--- src/rtl/exec_time_counter.sv ---
// exec_time_counter: measures how long the processor stays in the execution
// phase, latches the result for the seven-segment path and issues one
// conversion start pulse per run once the controller reaches finish.
// Optional build macro EXEC_TIMER_US_EN: count whole microseconds through a
// CLK_PER_US prescaler instead of raw clock cycles.
module exec_time_counter #(
    parameter int unsigned CLK_PER_US = 50
) (
    input  logic        clk,
    input  logic        rst,
    input  logic [2:0]  state,
    input  logic        conv_ready,
    output logic [25:0] binary_time_value,
    output logic        start_timeValue_convetion,
    output logic        running,
    output logic        overflow
);

    localparam int unsigned CNT_W = 26;
    localparam logic [CNT_W-1:0] CNT_MAX = '1;

    localparam logic [2:0] ST_IDLE   = 3'd0;
    localparam logic [2:0] ST_EXEC   = 3'd4;
    localparam logic [2:0] ST_FINISH = 3'd6;

    typedef enum logic [1:0] {
        IDLE     = 2'd0,
        COUNT    = 2'd1,
        WAIT_FIN = 2'd2,
        DONE     = 2'd3
    } fsm_t;

    // Elaboration-time guard on the prescaler range
    if (CLK_PER_US < 2 || CLK_PER_US > 1023) begin : g_param_check
        $error("exec_time_counter: CLK_PER_US out of range 2..1023");
    end

`ifdef EXEC_TIMER_US_EN
    localparam int unsigned PRESC_W = 10;
    localparam logic [PRESC_W-1:0] PRESC_LAST = PRESC_W'(CLK_PER_US - 1);
    localparam logic [CNT_W-1:0]   CNT_START  = '0;

    logic [PRESC_W-1:0] presc_q;
    logic [PRESC_W-1:0] presc_nx;
    logic               tick;
`else
    localparam logic [CNT_W-1:0]   CNT_START  = CNT_W'(1);
`endif

    fsm_t             fsm_q;
    fsm_t             fsm_nx;
    logic [CNT_W-1:0] cnt_q;
    logic [CNT_W-1:0] cnt_nx;
    logic [CNT_W-1:0] btv_nx;
    logic             start_nx;
    logic             ovf_nx;
    logic             begin_run;

    // Next-state, counter and output computation
    always_comb begin
        fsm_nx    = fsm_q;
        cnt_nx    = cnt_q;
        btv_nx    = binary_time_value;
        start_nx  = 1'b0;
        ovf_nx    = overflow;
        begin_run = 1'b0;
`ifdef EXEC_TIMER_US_EN
        presc_nx  = presc_q;
        tick      = (presc_q == PRESC_LAST);
`endif

        case (fsm_q)
            IDLE: begin
                if (state == ST_EXEC) begin
                    begin_run = 1'b1;
                end
            end
            COUNT: begin
                if (state == ST_EXEC) begin
`ifdef EXEC_TIMER_US_EN
                    presc_nx = tick ? '0 : presc_q + PRESC_W'(1);
                    if (tick) begin
                        if (cnt_q == CNT_MAX) begin
                            ovf_nx = 1'b1;
                        end else begin
                            cnt_nx = cnt_q + CNT_W'(1);
                        end
                    end
`else
                    if (cnt_q == CNT_MAX) begin
                        ovf_nx = 1'b1;
                    end else begin
                        cnt_nx = cnt_q + CNT_W'(1);
                    end
`endif
                end else begin
                    btv_nx = cnt_q;
                    fsm_nx = WAIT_FIN;
                end
            end
            WAIT_FIN: begin
                if (state == ST_FINISH) begin
                    if (conv_ready) begin
                        start_nx = 1'b1;
                        fsm_nx   = DONE;
                    end
                end else if (state == ST_EXEC) begin
                    begin_run = 1'b1;
                end else if (state == ST_IDLE) begin
                    fsm_nx = IDLE;
                end
            end
            DONE: begin
                if (state == ST_EXEC) begin
                    begin_run = 1'b1;
                end else if (state == ST_IDLE) begin
                    fsm_nx = IDLE;
                end
            end
            default: fsm_nx = IDLE;
        endcase

        // A new run clears the sticky overflow and restarts the count
        if (begin_run) begin
            fsm_nx = COUNT;
            cnt_nx = CNT_START;
            ovf_nx = 1'b0;
`ifdef EXEC_TIMER_US_EN
            presc_nx = '0;
`endif
        end
    end

    // State and output registers with synchronous reset
    always_ff @(posedge clk) begin
        if (rst) begin
            fsm_q                     <= IDLE;
            cnt_q                     <= '0;
            binary_time_value         <= '0;
            start_timeValue_convetion <= 1'b0;
            running                   <= 1'b0;
            overflow                  <= 1'b0;
`ifdef EXEC_TIMER_US_EN
            presc_q                   <= '0;
`endif
        end else begin
            fsm_q                     <= fsm_nx;
            cnt_q                     <= cnt_nx;
            binary_time_value         <= btv_nx;
            start_timeValue_convetion <= start_nx;
            running                   <= (fsm_nx == COUNT);
            overflow                  <= ovf_nx;
`ifdef EXEC_TIMER_US_EN
            presc_q                   <= presc_nx;
`endif
        end
    end

endmodule

--- config.mk ---
export PLATFORM = ihp-sg13g2
export DESIGN_NAME = exec_time_counter
export DESIGN_NICKNAME = d
export VERILOG_FILES = /design/src/rtl/exec_time_counter.sv
export SDC_FILE = /design/constraint.sdc
export NUM_CORES = 1
export LEC_CHECK = 0
export BUFFER_PORTS_ARGS = -buffer_cell sg13g2_buf_4
export CAP_MARGIN = 20
export CORE_MARGIN = 35
export CORE_UTILIZATION = 55
export CTS_CLUSTER_SIZE = 4
export DETAILED_ROUTE_END_ITERATION = 7
export PLACE_DENSITY = 0.78
export SLEW_MARGIN = 10
export SYNTH_ARGS = -nofsm -noshare
export SYNTH_HDL_FRONTEND = slang
export SYNTH_SLANG_ARGS = --single-unit
--- constraint.sdc ---
create_clock -name clk -period 1.8 [get_ports clk]
set_clock_uncertainty 0.2 [all_clocks]
set_input_delay 0.36 -clock clk [delete_from_list [all_inputs] [get_ports clk]]
set_output_delay 0.36 -clock clk [all_outputs]
set_load 0.01 [all_outputs]
--- ihp-sg13g2_excerpts/config.mk ---
# From ihp-sg13g2/config.mk (excerpt)
# The design's config.mk overrides what is set with ?=.
export DONT_USE_CELLS += \
sg13g2_lgcp_1 \
sg13g2_sighold \
sg13g2_slgcp_1 \
sg13g2_dfrbp_2
export MIN_ROUTING_LAYER    ?= Metal2
export MAX_ROUTING_LAYER    ?= Metal5
--- ihp-sg13g2_excerpts/tech.lef ---
# From ihp-sg13g2/lef/sg13g2_tech.lef (excerpt)
LAYER Metal2
  TYPE ROUTING ;
  DIRECTION VERTICAL ;
  PITCH 0.48 ;
  WIDTH 0.20 ;
END Metal2
LAYER Metal3
  TYPE ROUTING ;
  DIRECTION HORIZONTAL ;
  PITCH 0.42 ;
  WIDTH 0.20 ;
END Metal3
LAYER Metal4
  TYPE ROUTING ;
  DIRECTION VERTICAL ;
  PITCH 0.48 ;
  WIDTH 0.20 ;
END Metal4
LAYER Metal5
  TYPE ROUTING ;
  DIRECTION HORIZONTAL ;
  PITCH 0.42 ;
  WIDTH 0.20 ;
END Metal5
# From ihp-sg13g2/lef/sg13g2_stdcell.lef (excerpt)
SITE CoreSite
  CLASS CORE ;
  SIZE 0.48 BY 3.78 ;
END CoreSite
--- ihp-sg13g2_excerpts/setRC.tcl ---
# From ihp-sg13g2/setRC.tcl (excerpt)
# Resistance in kohm and capacitance in pF, per um of wire. Final timing uses extracted values instead.
set_layer_rc -layer Metal2 -resistance 2.53519E-03 -capacitance 1.69121E-04
set_layer_rc -layer Metal3 -resistance 1.54329E-03 -capacitance 1.82832E-04
set_layer_rc -layer Metal4 -resistance 6.31424E-04 -capacitance 1.66454E-04
set_layer_rc -layer Metal5 -resistance 6.84051E-04 -capacitance 8.57431E-05
set_wire_rc -signal -resistance 2.07259E-03 -capacitance 1.73072E-04
set_wire_rc -clock -resistance 2.48603E-03 -capacitance 1.44812E-04
--- ihp-sg13g2_excerpts/cells.lib ---
/* Excerpt of the cell library that the flow read, with its values unchanged. It holds, for a
   selection of cell families, the type with the most instances after synthesis of the first run.
   Some cells of the worst setup path after layout of the first run are included. Some of that
   path's arcs have their delay table, with only the index points near the path's slews and loads.
   Further tables are examples, with their first few index points only. Everything else is left out.
   */
/* ihp-sg13g2/lib/sg13g2_stdcell_typ_1p20V_25C.lib */
library (sg13g2_stdcell_typ_1p20V_25C) {
  delay_model : table_lookup;
  capacitive_load_unit (1,pf);
  leakage_power_unit : "1pW";
  time_unit : "1ns";
  voltage_unit : "1V";
  nom_temperature : 25;
  nom_voltage : 1.2;
  operating_conditions (sg13g2_stdcell_typ_1p20V_25C) {
    process : 1;
    temperature : 25;
    voltage : 1.2;
  }
  power_lut_template (POWER_7x7ds1) {
    variable_1 : input_transition_time;
    variable_2 : total_output_net_capacitance;
  }
  lu_table_template (TIMING_DELAY_7x7ds1) {
    variable_1 : input_net_transition;
    variable_2 : total_output_net_capacitance;
  }
  power_lut_template (passive_POWER_7x1ds1) {
    variable_1 : input_transition_time;
  }
  cell (sg13g2_a21oi_1) {
    area : 9.072;
    cell_leakage_power : 114.477;
    pin (Y) {
      direction : "output";
      function : "!((A1*A2)+B1)";
      max_capacitance : 0.3;
      timing () {
        related_pin : "A2";
        timing_sense : negative_unate;
        timing_type : combinational;
        cell_rise (TIMING_DELAY_7x7ds1) {
          index_1 ("0.0186, 0.0966");
          index_2 ("0.001, 0.0234");
          values ( \
            "0.0549455, 0.186451", \
            "0.0831245, 0.219637" \
          );
        }
      }
    }
    pin (A1) {
      direction : "input";
      capacitance : 0.00301392;
    }
    pin (A2) {
      direction : "input";
      capacitance : 0.00304949;
    }
    pin (B1) {
      direction : "input";
      capacitance : 0.00287829;
    }
  }
  cell (sg13g2_dfrbpq_1) {
    area : 48.9888;
    cell_leakage_power : 510.516;
    pin (Q) {
      direction : "output";
      function : "IQ";
      max_capacitance : 0.3;
    }
    pin (CLK) {
      direction : "input";
      capacitance : 0.00276968;
      internal_power () {
        rise_power (passive_POWER_7x1ds1) {
          index_1 ("0.0186, 0.0966, 0.174");
          values ( \
            "0.0110468, 0.0106605, 0.0106869" \
          );
        }
      }
    }
    pin (D) {
      direction : "input";
      capacitance : 0.00141962;
    }
    pin (RESET_B) {
      direction : "input";
      capacitance : 0.00508666;
    }
    ff (IQ,IQN) {
      clear : "RESET_B'";
      clocked_on : "CLK";
      next_state : "D";
    }
  }
  cell (sg13g2_dlygate4sd3_1) {
    area : 16.3296;
    pin (X) {
      direction : "output";
      function : "A";
      max_capacitance : 0.3;
      timing () {
        related_pin : "A";
        timing_sense : positive_unate;
        timing_type : combinational;
        cell_fall (TIMING_DELAY_7x7ds1) {
          index_1 ("0.0186, 0.0966");
          index_2 ("0.001, 0.0234");
          values ( \
            "0.35893, 0.437052", \
            "0.402075, 0.480173" \
          );
        }
      }
    }
    pin (A) {
      direction : "input";
      capacitance : 0.00150175;
    }
  }
  cell (sg13g2_nand2_1) {
    area : 7.2576;
    cell_leakage_power : 81.2456;
    pin (Y) {
      direction : "output";
      function : "!(A*B)";
      max_capacitance : 0.3;
      internal_power () {
        related_pin : "B";
        rise_power (POWER_7x7ds1) {
          index_1 ("0.0186, 0.0966");
          index_2 ("0.001, 0.0234");
          values ( \
            "0.00191815, 0.00206323", \
            "0.00176814, 0.00192937" \
          );
        }
      }
    }
    pin (A) {
      direction : "input";
      capacitance : 0.00288593;
    }
    pin (B) {
      direction : "input";
      capacitance : 0.00297812;
    }
  }
  cell (sg13g2_nand4_1) {
    area : 10.8864;
    pin (Y) {
      direction : "output";
      function : "!(A*B*C*D)";
      max_capacitance : 0.3;
      timing () {
        related_pin : "C";
        timing_sense : negative_unate;
        timing_type : combinational;
        cell_fall (TIMING_DELAY_7x7ds1) {
          index_1 ("0.0186, 0.0966, 0.174, 0.3294");
          index_2 ("0.001, 0.0234");
          values ( \
            "0.0791897, 0.257114", \
            "0.10484, 0.287102", \
            "0.122763, 0.31317", \
            "0.149237, 0.359991" \
          );
        }
      }
    }
    pin (A) {
      direction : "input";
      capacitance : 0.00287103;
    }
    pin (B) {
      direction : "input";
      capacitance : 0.00301034;
    }
    pin (C) {
      direction : "input";
      capacitance : 0.00302907;
    }
    pin (D) {
      direction : "input";
      capacitance : 0.00299934;
    }
  }
  cell (sg13g2_nor2_1) {
    area : 7.2576;
    cell_leakage_power : 82.9235;
    pin (Y) {
      direction : "output";
      function : "!(A+B)";
      max_capacitance : 0.3;
    }
    pin (A) {
      direction : "input";
      capacitance : 0.00304068;
    }
    pin (B) {
      direction : "input";
      capacitance : 0.00291906;
    }
  }
  cell (sg13g2_o21ai_1) {
    area : 9.072;
    cell_leakage_power : 126.64;
    pin (Y) {
      direction : "output";
      function : "!((A1+A2)*B1)";
      max_capacitance : 0.3;
    }
    pin (A1) {
      direction : "input";
      capacitance : 0.00337155;
    }
    pin (A2) {
      direction : "input";
      capacitance : 0.0033406;
    }
    pin (B1) {
      direction : "input";
      capacitance : 0.00320963;
    }
  }
  cell (sg13g2_or3_1) {
    area : 12.7008;
    pin (X) {
      direction : "output";
      function : "(A+B+C)";
      max_capacitance : 0.3;
      timing () {
        related_pin : "C";
        timing_sense : positive_unate;
        timing_type : combinational;
        cell_fall (TIMING_DELAY_7x7ds1) {
          index_1 ("0.0186, 0.0966, 0.174, 0.3294");
          index_2 ("0.001, 0.0234, 0.039");
          values ( \
            "0.11264, 0.18736, 0.225768", \
            "0.141305, 0.216676, 0.254781", \
            "0.164365, 0.241043, 0.27962", \
            "0.199386, 0.278259, 0.316905" \
          );
        }
      }
    }
    pin (A) {
      direction : "input";
      capacitance : 0.00259423;
    }
    pin (B) {
      direction : "input";
      capacitance : 0.00252763;
    }
    pin (C) {
      direction : "input";
      capacitance : 0.00240308;
    }
  }
}
* Use of the excerpt's cells after synthesis of the first run
** Instances and area
- nand2_1 :: number 64, area of all instances 464.5 um^2
- dfrbpq_1 :: number 57, area of all instances 2792.4 um^2
- a21oi_1 :: number 43, area of all instances 390.1 um^2
- nor2_1 :: number 19, area of all instances 137.9 um^2
- o21ai_1 :: number 17, area of all instances 154.2 um^2
- or3_1 :: number 11, area of all instances 139.7 um^2
- nand4_1 :: number 10, area of all instances 108.9 um^2
- other types (22) :: number 76, area of all instances 832.8 um^2
- total :: number 297, area of all instances 5020.4 um^2

* Cell delays on the worst setup path of the routed design of the first run
With extracted wires. A load is pins plus wire; the timer also models wire resistance, so a delay can differ from the table's value at that load.
** Start of the path
- Kind :: input-to-reg
- Input arrival :: 0.3600 ns
** Arc by arc
- dlygate4sd3_1 :: pins A->X, edges fall->fall, wire delay to the input 0.0000 ns, slew at the input 0.0001 ns, output load 0.0042 pF, cell delay 0.3599 ns, output arrival 0.7199 ns
- buf_4 :: pins A->X, edges fall->fall, wire delay to the input 0.0000 ns, slew at the input 0.0403 ns, output load 0.0201 pF, cell delay 0.0860 ns, output arrival 0.8060 ns
- buf_1 :: pins A->X, edges fall->fall, wire delay to the input 0.0002 ns, slew at the input 0.0299 ns, output load 0.0313 pF, cell delay 0.1304 ns, output arrival 0.9366 ns
- nor3_2 :: pins A->Y, edges fall->rise, wire delay to the input 0.0002 ns, slew at the input 0.1026 ns, output load 0.0124 pF, cell delay 0.1476 ns, output arrival 1.0844 ns
- nand4_1 :: pins C->Y, edges rise->fall, wire delay to the input 0.0003 ns, slew at the input 0.1284 ns, output load 0.0116 pF, cell delay 0.2003 ns, output arrival 1.2851 ns
- buf_1 :: pins A->X, edges fall->fall, wire delay to the input 0.0002 ns, slew at the input 0.1620 ns, output load 0.0343 pF, cell delay 0.1844 ns, output arrival 1.4696 ns
- or3_1 :: pins C->X, edges fall->fall, wire delay to the input 0.0003 ns, slew at the input 0.1125 ns, output load 0.0044 pF, cell delay 0.1574 ns, output arrival 1.6273 ns
- a21oi_1 :: pins A2->Y, edges fall->rise, wire delay to the input 0.0000 ns, slew at the input 0.0384 ns, output load 0.0039 pF, cell delay 0.0795 ns, output arrival 1.7069 ns
** At the end point
- Arrival :: 1.7070 ns
- Data required time :: 1.7960 ns
- Path slack :: 0.0890 ns

==> results of run 1 <==
[cell usage after synthesis]
master | instances | share of area, %
nand4_1 | 10 | 2.2
and4_1 | 4 | 1.2
dlygate4sd2_1 | 1 | 0.29
xnor2_1 | 4 | 1.2
buf_1 | 12 | 1.7
and2_1 | 7 | 1.3
nor3_2 | 1 | 0.33
xor2_1 | 4 | 1.2
tiehi | 1 | 0.14
dfrbpq_1 | 57 | 56
o21ai_1 | 17 | 3.1
nor2_1 | 19 | 2.7
buf_4 | 1 | 0.29
inv_1 | 2 | 0.22
or3_2 | 1 | 0.29
nor2b_1 | 1 | 0.18
and3_1 | 3 | 0.76
and4_2 | 3 | 0.98
a21o_1 | 1 | 0.25
a21oi_1 | 43 | 7.8
nor3_1 | 7 | 1.3
buf_8 | 2 | 0.94
nand2b_1 | 4 | 0.72
nor4_1 | 4 | 0.87
nand3_1 | 10 | 1.8
or3_1 | 11 | 2.8
nor4_2 | 1 | 0.43
nand2_1 | 64 | 9.3
or2_1 | 2 | 0.36
[stage by stage]
| step | setup WS, ns | cell area [um2] | hold slack (ns) | utilization (%) |
|---|---|---|---|---|
| floorplan | 0.235 | 5430 | 0.0797 | - |
| global placement | 0.119 | 6020 | 0.0868 | 69.8 |
| detailed placement | 0.126 | 6020 | 0.0913 | 69.8 |
| CTS | 0.0833 | 6480 | 0.00682 | 75.2 |
| global route | 0.00944 | 6490 | 0.0108 | 75.2 |
| finish | 0.0890 | 6490 | 0.0220 | 75.2 |
[sequential cells by signal, indices dropped and copies added (netlist names)]
register / count
cnt_q: 26
binary_time_value: 26
start_timeValue_convetion: 1
running: 1
overflow: 1
fsm_q: 2
[kinds of logic (layout without fill, tap and decap cells)]
logic type,Yosys count,in the layout,synth area share [%]
XOR/XNOR,8,8,2.31
AND/OR/NAND/NOR,152,152,27.4
buffers and inverters,18,95,3.47
flip-flops,57,57,55.6
AO/OA/AOI/OAI,61,61,11.1
other,1,57,0.145
[worst max-delay path, stage by stage]
cell and delay (ns):
dlygate4sd3_1 0.36, buf_4 0.09, buf_1 0.13, nor3_2 0.15, nand4_1 0.20, buf_1 0.18
or3_1 0.16, a21oi_1 0.08
[where the power goes]
group	switching, mW	internal, mW
clock	0.369	0.679
combinational	0.0459	0.0198
sequential	0.00254	1.72
total	0.417	2.42
[per-layer routing]
metal	GRT usage [%]	share of wire, %
Metal3	7.86	41
Metal4	0.0994	3.8
Metal5	0	0.22
Metal2	13.3	54
[worst max-delay path by stage]
stage | start | end | depth (start not counted)
after floorplan | state[0] | cnt_q[21] | 7
after global routing | state[1] | cnt_q[23] | 8
after global placement | state[1] | cnt_q[23] | 7
final | state[1] | cnt_q[21] | 8
after detailed placement | state[1] | cnt_q[21] | 7
after CTS | state[1] | cnt_q[21] | 8
[layout make-up]
cell class | count | area, um2
Timing Repair Buffer | 69 | 789
Fill cell | 422 | 2140
Clock inverter | 7 | 38.1
Tie cell | 57 | 414
Multi-Input combinational cell | 221 | 2050
Sequential cell | 57 | 2790
Clock buffer | 17 | 392
Inverter | 2 | 10.9
[timing repair]
item | CTS | global route
resized for setup | 0 | 1
hold endpoints to repair | 6 | 0
setup endpoints to repair | 0 | 1
hold buffers | 2 | 0
==> key figures, run 1 <==
Outcome
  – Result of the run: finished, violations left
  – Violated checks: max-fanout violations

Worst setup path
  – Endpoint type of the worst setup path: register
  – WP data required: roughly 1.8 ns
  – Worst reg2reg endpoint: cnt_q[21]
  – Critical Path AT: around 1.7 ns
  – Path type of the worst setup path: input pin to register
  – Reg-to-reg startpoint: cnt_q[1]
  – Worst Path Max Fanout: 8
  – Setup slack of the most critical reg-to-reg path: 0.19 ns
  – Type of element launching the critical path: input pin
  – Cell count of the worst reg-to-reg path: 6

Layout
  – Number of non-filler instances in the completed layout: 430
  – Ant diodes: 0
  – Nets: 431
  – Ratio of cells with drive above 1 in the final layout: 14.7%
  – Most common cell after layout, fill and taps aside: nand2_1
  – Commonest non-fill, non-tap cells in the layout: 64 x nand2_1, 57 x dfrbpq_1, 57 x tiehi, 43 x a21oi_1, 35 x buf_4
  – Synth-to-layout area growth: 29.2%

Global routing
  – Initial antenna violation count: 0
  – Gr ovfl total: 0
  – Vias in the first global route: 2488
  – First-pass GRT wire length: 15.6 mm
  – Global-route total usage across every layer: 5.16%
  – Pin count of the biggest net entering global routing: 17

Clocking
  – Clk sinks: 57
  – Inserted Clock Buffers: 17
  – Clock H-tree levels: 4
  – Setup bufs post-CTS: 0
  – Maximum buffer depth of the clock tree: 2
  – Clock latency on the worst-skew pair: roughly 0.33 ns
  – Clock Root Buffer: buf_4
  – CTS tree: done
  – Clock slew at reported path FFs: ~0.030 ns

Die
  – Standard-cell rows: 24
  – Horiz. Die Dim: 166 um
  – Tap cell instance count: 0
  – Height of the die: 166 um
  – DIE AREA: 0.0274 mm2
  – Effective utilization at floorplan: 58.2%
  – Total core area: 0.00862 mm2
  – Top-Level Pins: 35

Synth
  – Synthesis-stage register bit count: 57
  – Synth Instances: 297
  – Sequential-to-total area share from yosys stat: between 50% and 60%
  – Post-synthesis area per instance: between 15 and 20 um2
  – Warning count from the yosys run: 1
  – Post-synthesis instance area: ~0.005 mm2
  – Number of distinct library cell variants in the gate-level netlist after synthesis: 29

Drt
  – Number of search-and-repair iterations in the first detailed-routing pass: 4
  – DR vias/cell: ~5.6
  – Metal3 Routed Length: slightly above 4 mm
  – Final WL: 9.80 mm
  – Amount of wire on Metal4 after detailed routing: 376 um
  – Routed vias: 2400
  – WL per Instance: approximately 23 um
  – Number of antenna-violating nets in the routed design: 0
  – Drt drc: 0
  – WL Metal2: 5.34 mm
  – Number of violations reported at the end of detailed-routing iteration 0: 137

Pwr
  – Leakage power of the design: approximately 160 nW
  – Power per unit of standard cell area: 437 mW/mm2
  – VDD IR-drop max: approximately 5.4 mV
  – Post-layout power: ~2.8 mW

Placement
  – Cell Count Post-Placement: 404
  – Final weighted congestion in routability-driven placement: 0.496
  – Count of input and output buffers: 34
  – Half-perimeter wire length after placement: about 7.6 mm

Hold path
  – Hold Path Stages: 3
  – Classification of the worst-slack hold path: input pin to register
  – Hold Path End: start_timeValue_convetion
  – Startpoint of the lowest-slack hold path: conv_ready

Timing
  – Final count of negative-setup-slack endpoints: 0
  – Fmax achieved: about 0.6 GHz
  – Post-layout minimum cycle time: 1.71 ns
  – Unrepaired setup endpoints after global routing: no
  – Max-fanout violation count: 1
  – Post-route clock period utilization: ~95%
  – Hold Vio Cnt, Final: 0
  – Sum of negative setup slack: 0 ns
  – Headroom to the max-slew limit: 88.7%
  – Max-slew violation count: 0
  – Transition time at the pin with the least slew margin: 0.285 ns

Job
  – MaxCap Viol Count: 0
Note: power is estimated with default switching activity, not from simulation.
==> inputs of run 2 (changes only) <==
--- a/config.mk
+++ b/config.mk
@@ -7,11 +7,12 @@
 export LEC_CHECK = 0
 export BUFFER_PORTS_ARGS = -buffer_cell sg13g2_buf_4
 export CAP_MARGIN = 20
-export CORE_MARGIN = 35
+export CORE_MARGIN = 17
 export CORE_UTILIZATION = 55
 export CTS_CLUSTER_SIZE = 4
 export DETAILED_ROUTE_END_ITERATION = 7
 export PLACE_DENSITY = 0.78
+export SKIP_LAST_GASP = 1
 export SLEW_MARGIN = 10
 export SYNTH_ARGS = -nofsm -noshare
 export SYNTH_HDL_FRONTEND = slang
==> run 2 against run 1 <==
The run still ends with max-fanout violations unresolved; worst setup slack improved by 0.058 ns; global-route usage is 2.3 points higher; sequential share of layout area up 0.19 points; wire length decreased by 14%; non-clock buffer count is 4 lower; maximum frequency grew 3.5%; flip-flop and latch count is the same; first-iteration DRC count decreased by 2.2%; design area down 0.45%; register-to-register slack hardly changed; critical path type unchanged; critical endpoint is now binary_time_value[17].
==> key figures, run 2 (same netlist as run 1, synthesis figures left out) <==
Clocking
  – Clk sinks: 57 (unchanged)
  – Setup bufs post-CTS: 0 (unchanged)
  – Inserted Clock Buffers: 17 (unchanged)
  – Clock H-tree levels: 4 (unchanged)
  – Clock latency on the worst-skew pair: 0.32 ns (about the same)
  – CTS tree: done
  – Number of instances resized during post-cts repair: 0 (unchanged)
  – Maximum buffer depth of the clock tree: 2 (unchanged)
  – Number of hold buffers added after CTS: 2 (unchanged)
  – Clock slew at reported path FFs: 0.03 ns (about the same)
  – Clock Root Buffer: buf_4

Timing
  – Max-slew violation count: 0 (unchanged)
  – Hold Vio Cnt, Final: 0 (unchanged)
  – Headroom to the max-slew limit: 86.3% (-2.3 points)
  – Fmax achieved: 0.605 GHz (+3.5%)
  – Final count of negative-setup-slack endpoints: 0 (unchanged)
  – Max-fanout violation count: 1 (unchanged)
  – Unrepaired setup endpoints after global routing: no
  – Transition time at the pin with the least slew margin: 0.342 ns (+0.0578 ns)
  – Sum of negative setup slack: 0 ns (unchanged)
  – Hold slack final: 0.0171 ns (-0.00490 ns)
  – Post-layout minimum cycle time: 1.65 ns (-0.0583 ns)
  – Post-route clock period utilization: 91.8% (-3.2 points)

Global routing
  – Vias in the first global route: 2380 (-4.3%)
  – GRT Metal4 Usage: 0% (-0.099 points)
  – Gr ovfl total: 0 (unchanged)
  – Pin count of the biggest net entering global routing: 17 (unchanged)
  – Global-route total usage across every layer: 7.45% (+2.3 points)
  – Initial antenna violation count: 0 (unchanged)
  – Most crowded layer after global routing: Metal2
  – Global-route track usage on Metal2: 19.1% (+5.9 points)
  – Metal3 GRT Util: 11.6% (+3.7 points)
  – First-pass GRT wire length: 13.9 mm (-11%)

Worst setup path
  – Cell type of the slowest stage on the worst timing path: dlygate4sd3_1
  – Type of element launching the critical path: input pin
  – Critical Path AT: 1.65 ns (-0.06 ns)
  – WP data required: 1.79 ns (about the same)
  – Endpoint type of the worst setup path: register
  – Worst Path Max Fanout: 8 (unchanged)
  – Cell Chain, Critical Path: dlygate4sd3_1, buf_4, buf_1, nor2_1, nor2_1, buf_2, buf_1, nand2_1, a21oi_1
  – Path type of the worst setup path: input pin to register
  – Maximum single-stage delay on the critical path: 0.35 ns (about the same)

Drt
  – Drt drc: 0 (unchanged)
  – WL Metal2: 4.58 mm (-14%)
  – Routed vias: 2335 (-2.7%)
  – Number of violations reported at the end of detailed-routing iteration 0: 134 (-2.2%)
  – WL per Instance: 19.8 um (-13%)
  – Number of search-and-repair iterations in the first detailed-routing pass: 4 (unchanged)
  – Number of antenna-violating nets in the routed design: 0 (unchanged)
  – Metal3 Routed Length: 3.66 mm (-10%)
  – Final WL: 8.43 mm (-14%)
  – Amount of wire on Metal4 after detailed routing: 173 um (-54%)
  – DR vias/cell: 5.48 (-1.8%)

Layout
  – Commonest non-fill, non-tap cells in the layout: 64 x nand2_1, 57 x dfrbpq_1, 57 x tiehi, 43 x a21oi_1, 35 x buf_4
  – Filler cells: 396 (-6.2%)
  – Ant diodes: 0 (unchanged)
  – Synth-to-layout area growth: 28.6%
  – Most common cell after layout, fill and taps aside: nand2_1
  – Ratio of cells with drive above 1 in the final layout: 15.0% (+0.37 points)
  – Nets: 427 (-0.93%)
  – Largest registers: binary_time_value: 26 flops, cnt_q: 26 flops, fsm_q: 2 flops

Outcome
  – Violated checks: max-fanout violations
  – Result of the run: finished, violations left

Placement
  – Half-perimeter wire length after placement: 6.38 mm (-17%)
  – Final weighted congestion in routability-driven placement: 0.463 (-6.6%)
  – Count of input and output buffers: 34 (unchanged)

Die
  – Top-Level Pins: 35 (unchanged)
  – DIE AREA: 0.0168 mm2 (-39%)
  – Tap cell instance count: 0 (unchanged)
  – Effective utilization at floorplan: 58.2% (unchanged)
  – Standard-cell rows: 24 (unchanged)
  – Height of the die: 130 um (-22%)
  – Total core area: 0.00862 mm2 (unchanged)
  – Horiz. Die Dim: 130 um (-22%)

Pwr
  – Power per unit of standard cell area: 439 mW/mm2 (+0.37%)
  – Leakage power of the design: 173 nW (+5.5%)
  – VDD IR-drop max: 5.89 mV (+9.8%)

Hold path
  – Classification of the worst-slack hold path: input pin to register

Job
  – MaxCap Viol Count: 0 (unchanged)
run 2: routing by layer:
| metal | vias to the layer above | share of wire (%) |
|---|---|---|
| Metal3 | 35 | 43 |
| Metal2 | 1016 | 54 |
| Metal1 | 1278 | - |
| Metal5 | - | 0.28 |
| Metal4 | 6 | 2.1 |
run 2: final cells by class:
class | count | area, um2 | share of cell area [%]
sequential | 57 | 2790 | 43.2
multi-input combinational | 221 | 2050 | 31.7
timing repair buffer | 65 | 764 | 11.8
tie | 57 | 414 | 6.41
clock buffer | 17 | 392 | 6.07
clock inverter | 7 | 38.1 | 0.590
inverter | 2 | 10.9 | 0.169
run 2: report_power, final:
group	total (mW)	switching, mW	internal (mW)
Sequential	1.72	0.00226	1.72
Clock	1.05	0.369	0.679
Combinational	0.0645	0.0449	0.0195
Total	2.83	0.416	2.42
run 2: worst max-delay path, delay by kind of cell:
family,cells,cell delay (ns)
AO/OA/AOI/OAI,1,0.08
buffers and inverters,5,0.92
AND/OR/NAND/NOR,3,0.28
run 2: worst paths after layout:
path	end	start	slack, ns	depth (start not counted)
worst max-delay path	binary_time_value[17]	state[1]	0.15	9
worst min-delay path	start_timeValue_convetion	conv_ready	0.02	3
worst max register to register	cnt_q[0]	cnt_q[19]	0.20	6
worst min register to register	overflow	overflow	0.10	2
run 2: stage by stage:
stage | util, % | cell area [um2] | std cells | worst slack [ns] | power (mW)
after floorplan | - | 5430 | 353 | 0.235 | 1.78
after global placement | 69.5 | 5990 | 400 | 0.171 | 1.79
after detailed placement | 69.5 | 5990 | 400 | 0.148 | 1.80
after CTS | 74.9 | 6460 | 426 | 0.159 | 2.85
after global routing | 74.9 | 6460 | 426 | 0.0283 | 2.91
final | 74.9 | 6460 | 426 | 0.147 | 2.83
==> inputs of run 3 (changes only) <==
==> constraint.sdc (replaced) <==
create_clock -name clk -period 2.05 [get_ports clk]
set_clock_uncertainty 0.2 [all_clocks]
set_input_delay 0.41 -clock clk [delete_from_list [all_inputs] [get_ports clk]]
set_output_delay 0.41 -clock clk [all_outputs]
set_load 0.01 [all_outputs]
==> run 3 against run 2 <==
The run still ends with max-fanout violations unresolved; non-clock buffer count shrank 4; global-route usage grew 0.34 points; cell count shrank 0.94%; sequential share of layout area grew 0.48 points; largest cell class unchanged; largest power group unchanged; core utilization shrank 0.82 points.
==> key figures, run 3 (same netlist as run 1, synthesis figures left out) <==
Clocking
  – Inserted Clock Buffers: 17 (unchanged)
  – Number of instances resized during post-cts repair: 0 (unchanged)
  – Maximum buffer depth of the clock tree: 2 (unchanged)
  – Clock Root Buffer: buf_4
  – Clk sinks: 57 (unchanged)
  – Number of hold buffers added after CTS: 0 (-2)
  – Clock slew at reported path FFs: 0.03 ns (about the same)
  – Setup bufs post-CTS: 0 (unchanged)
  – Clock H-tree levels: 4 (unchanged)
  – Clock latency on the worst-skew pair: 0.33 ns (about the same)
  – CTS tree: done

Pwr
  – Total net switching power: 0.365 mW (-12%)
  – Power per unit of standard cell area: 389 mW/mm2 (-11%)
  – Clock network power share: 37.1% (about the same)
  – Part of the total power dissipated in sequential elements: 60.8% (about the same)
  – Internal power: 2.12 mW (-12%)
  – Share of total power in combinational logic: 2.1% (-0.2 points)
  – Switching fraction of total power: 14.7% (+0.021 points)
  – VDD IR-drop max: 4.03 mV (-32%)
  – Post-layout power: 2.48 mW (-12%)
  – Leakage power of the design: 173 nW (+0.12%)

Timing
  – Max-slew violation count: 0 (unchanged)
  – Hold slack final: 0.0477 ns (+0.0305 ns)
  – Crit path setup slack, layout: 0.396 ns (+0.249 ns)
  – Post-route clock period utilization: 80.7%
  – Final count of negative-setup-slack endpoints: 0 (unchanged)
  – Unrepaired setup endpoints after global routing: no
  – Post-layout minimum cycle time: 1.65 ns
  – Transition time at the pin with the least slew margin: 0.244 ns (-0.0984 ns)
  – Max-fanout violation count: 1 (unchanged)
  – Hold Vio Cnt, Final: 0 (unchanged)
  – Sum of negative setup slack: 0 ns (unchanged)
  – Headroom to the max-slew limit: 90.3% (+3.9 points)
  – Fmax achieved: 0.605 GHz

Layout
  – Largest registers: binary_time_value: 26 flops, cnt_q: 26 flops, fsm_q: 2 flops
  – Most common cell after layout, fill and taps aside: nand2_1
  – Post-Route Utilization: 74.1% (-0.82 points)
  – Ant diodes: 0 (unchanged)
  – Ratio of cells with drive above 1 in the final layout: 14.0% (-1.0 points)
  – Nets: 423 (-0.94%)
  – Area occupied by registers: 0.00279 mm2 (unchanged)
  – Filler cells: 406 (+2.5%)
  – Commonest non-fill, non-tap cells in the layout: 64 x nand2_1, 57 x dfrbpq_1, 57 x tiehi, 43 x a21oi_1, 35 x buf_4
  – Footprint of the multi-input gates: 0.00205 mm2 (unchanged)
  – Synth-to-layout area growth: 27.2%

Die
  – Effective utilization at floorplan: 58.2% (unchanged)
  – Total core area: 0.00862 mm2 (unchanged)
  – Top-Level Pins: 35 (unchanged)
  – Tap cell instance count: 0 (unchanged)
  – Horiz. Die Dim: 130 um (unchanged)
  – DIE AREA: 0.0168 mm2 (unchanged)
  – Height of the die: 130 um (unchanged)
  – Standard-cell rows: 24 (unchanged)

Worst setup path
  – Critical Path AT: 1.66 ns (about the same)
  – Endpoint type of the worst setup path: register
  – Worst reg2reg endpoint: cnt_q[18]
  – WP data required: 2.05 ns (+0.26 ns)
  – Crit path from: cnt_q[1]
  – Cell count of the worst reg-to-reg path: 7 (+1)
  – Setup slack of the most critical reg-to-reg path: 0.40 ns (+0.20 ns)
  – Worst Path Max Fanout: 8 (unchanged)
  – Path type of the worst setup path: register to register
  – Type of element launching the critical path: register
  – Critical path destination: cnt_q[18]
  – Reg-to-reg startpoint: cnt_q[1]

Drt
  – Number of violations reported at the end of detailed-routing iteration 0: 175 (+31%)
  – Number of search-and-repair iterations in the first detailed-routing pass: 4 (unchanged)
  – Number of antenna-violating nets in the routed design: 0 (unchanged)
  – WL per Instance: 20.0 um (+1.3%)
  – Drt drc: 0 (unchanged)
  – DR vias/cell: 5.43 (-1.0%)
  – Final WL: 8.46 mm (+0.31%)
  – Routed vias: 2290 (-1.9%)

Outcome
  – Result of the run: finished, violations left
  – Violated checks: max-fanout violations

Placement
  – Setup Slack @ Placement: 0.249 ns (+0.101 ns)
  – Half-perimeter wire length after placement: 6.47 mm (+1.4%)
  – Final weighted congestion in routability-driven placement: 0.469 (+1.2%)
  – Count of input and output buffers: 34 (unchanged)

Global routing
  – Gr ovfl total: 0 (unchanged)
  – Vias in the first global route: 2392 (+0.50%)
  – Global-route total usage across every layer: 7.79% (+0.34 points)
  – First-pass GRT wire length: 14.2 mm (+2.4%)
  – Pin count of the biggest net entering global routing: 17 (unchanged)
  – Initial antenna violation count: 0 (unchanged)

Job
  – MaxCap Viol Count: 0 (unchanged)

Hold path
  – Startpoint of the lowest-slack hold path: rst
  – Classification of the worst-slack hold path: input pin to register
-- run 3: changes by cell type in the layout (fill, tap and decap cells not counted), sizes merged --
cell / change
buf: -2
dlygate4sd3: -2
-- run 3: area by class of cell --
| cell class | instances | area share, % |
|---|---|---|
| Clock buffer | 17 | 6.14 |
| Timing Repair Buffer | 61 | 10.9 |
| Multi-Input combinational cell | 221 | 32.0 |
| Clock inverter | 7 | 0.597 |
| Sequential cell | 57 | 43.7 |
| Inverter | 2 | 0.170 |
| Tie cell | 57 | 6.48 |
-- run 3: worst max-delay path: stages (launching register included) --
cell and delay, ns:
dfrbpq_1 0.24, nand4_1 0.20, nor4_2 0.21, nand4_1 0.22, buf_1 0.19, buf_1 0.11
xnor2_1 0.09, nor2_1 0.07
-- run 3: stage by stage --
stage / std cells / instance area [um2]
finish: 422 / 6390
global placement: 398 / 5960
global route: 422 / 6390
floorplan: 353 / 5430
detailed placement: 398 / 5960
CTS: 422 / 6390
-- run 3: worst min-delay path by stage --
| stage | to | slack, ns | cells past startpoint |
|---|---|---|---|
| 2_1_floorplan | binary_time_value[17] | 0.08 | 2 |
| 3_3_place_gp | overflow | 0.09 | 2 |
| 3_5_place_dp | overflow | 0.09 | 2 |
| 4_1_cts | start_timeValue_convetion | 0.04 | 3 |
| 5_1_grt | fsm_q[0] | 0.03 | 2 |
| 6_report | fsm_q[0] | 0.05 | 2 |
-- run 3: power groups by stage --
stage / sequential [mW] / clock [mW] / combinational, mW
after floorplan: 1.52 / 0 / 0.0371
after global placement: 1.52 / 0 / 0.0494
after detailed placement: 1.52 / 0 / 0.0503
after CTS: 1.51 / 0.936 / 0.0506
after global routing: 1.51 / 0.982 / 0.0607
final: 1.51 / 0.921 / 0.0526
-- run 3: routing by layer --
metal | wire [um] | global-route usage [%] | part of all wire (%) | vias to the layer above
Metal1 | - | - | - | 1265
Metal2 | 4740 | 20.1 | 56 | 997
Metal3 | 3590 | 11.9 | 42 | 28
Metal4 | 130 | 0.172 | 1.5 | 0
Metal5 | 0 | 0 | 0 | -
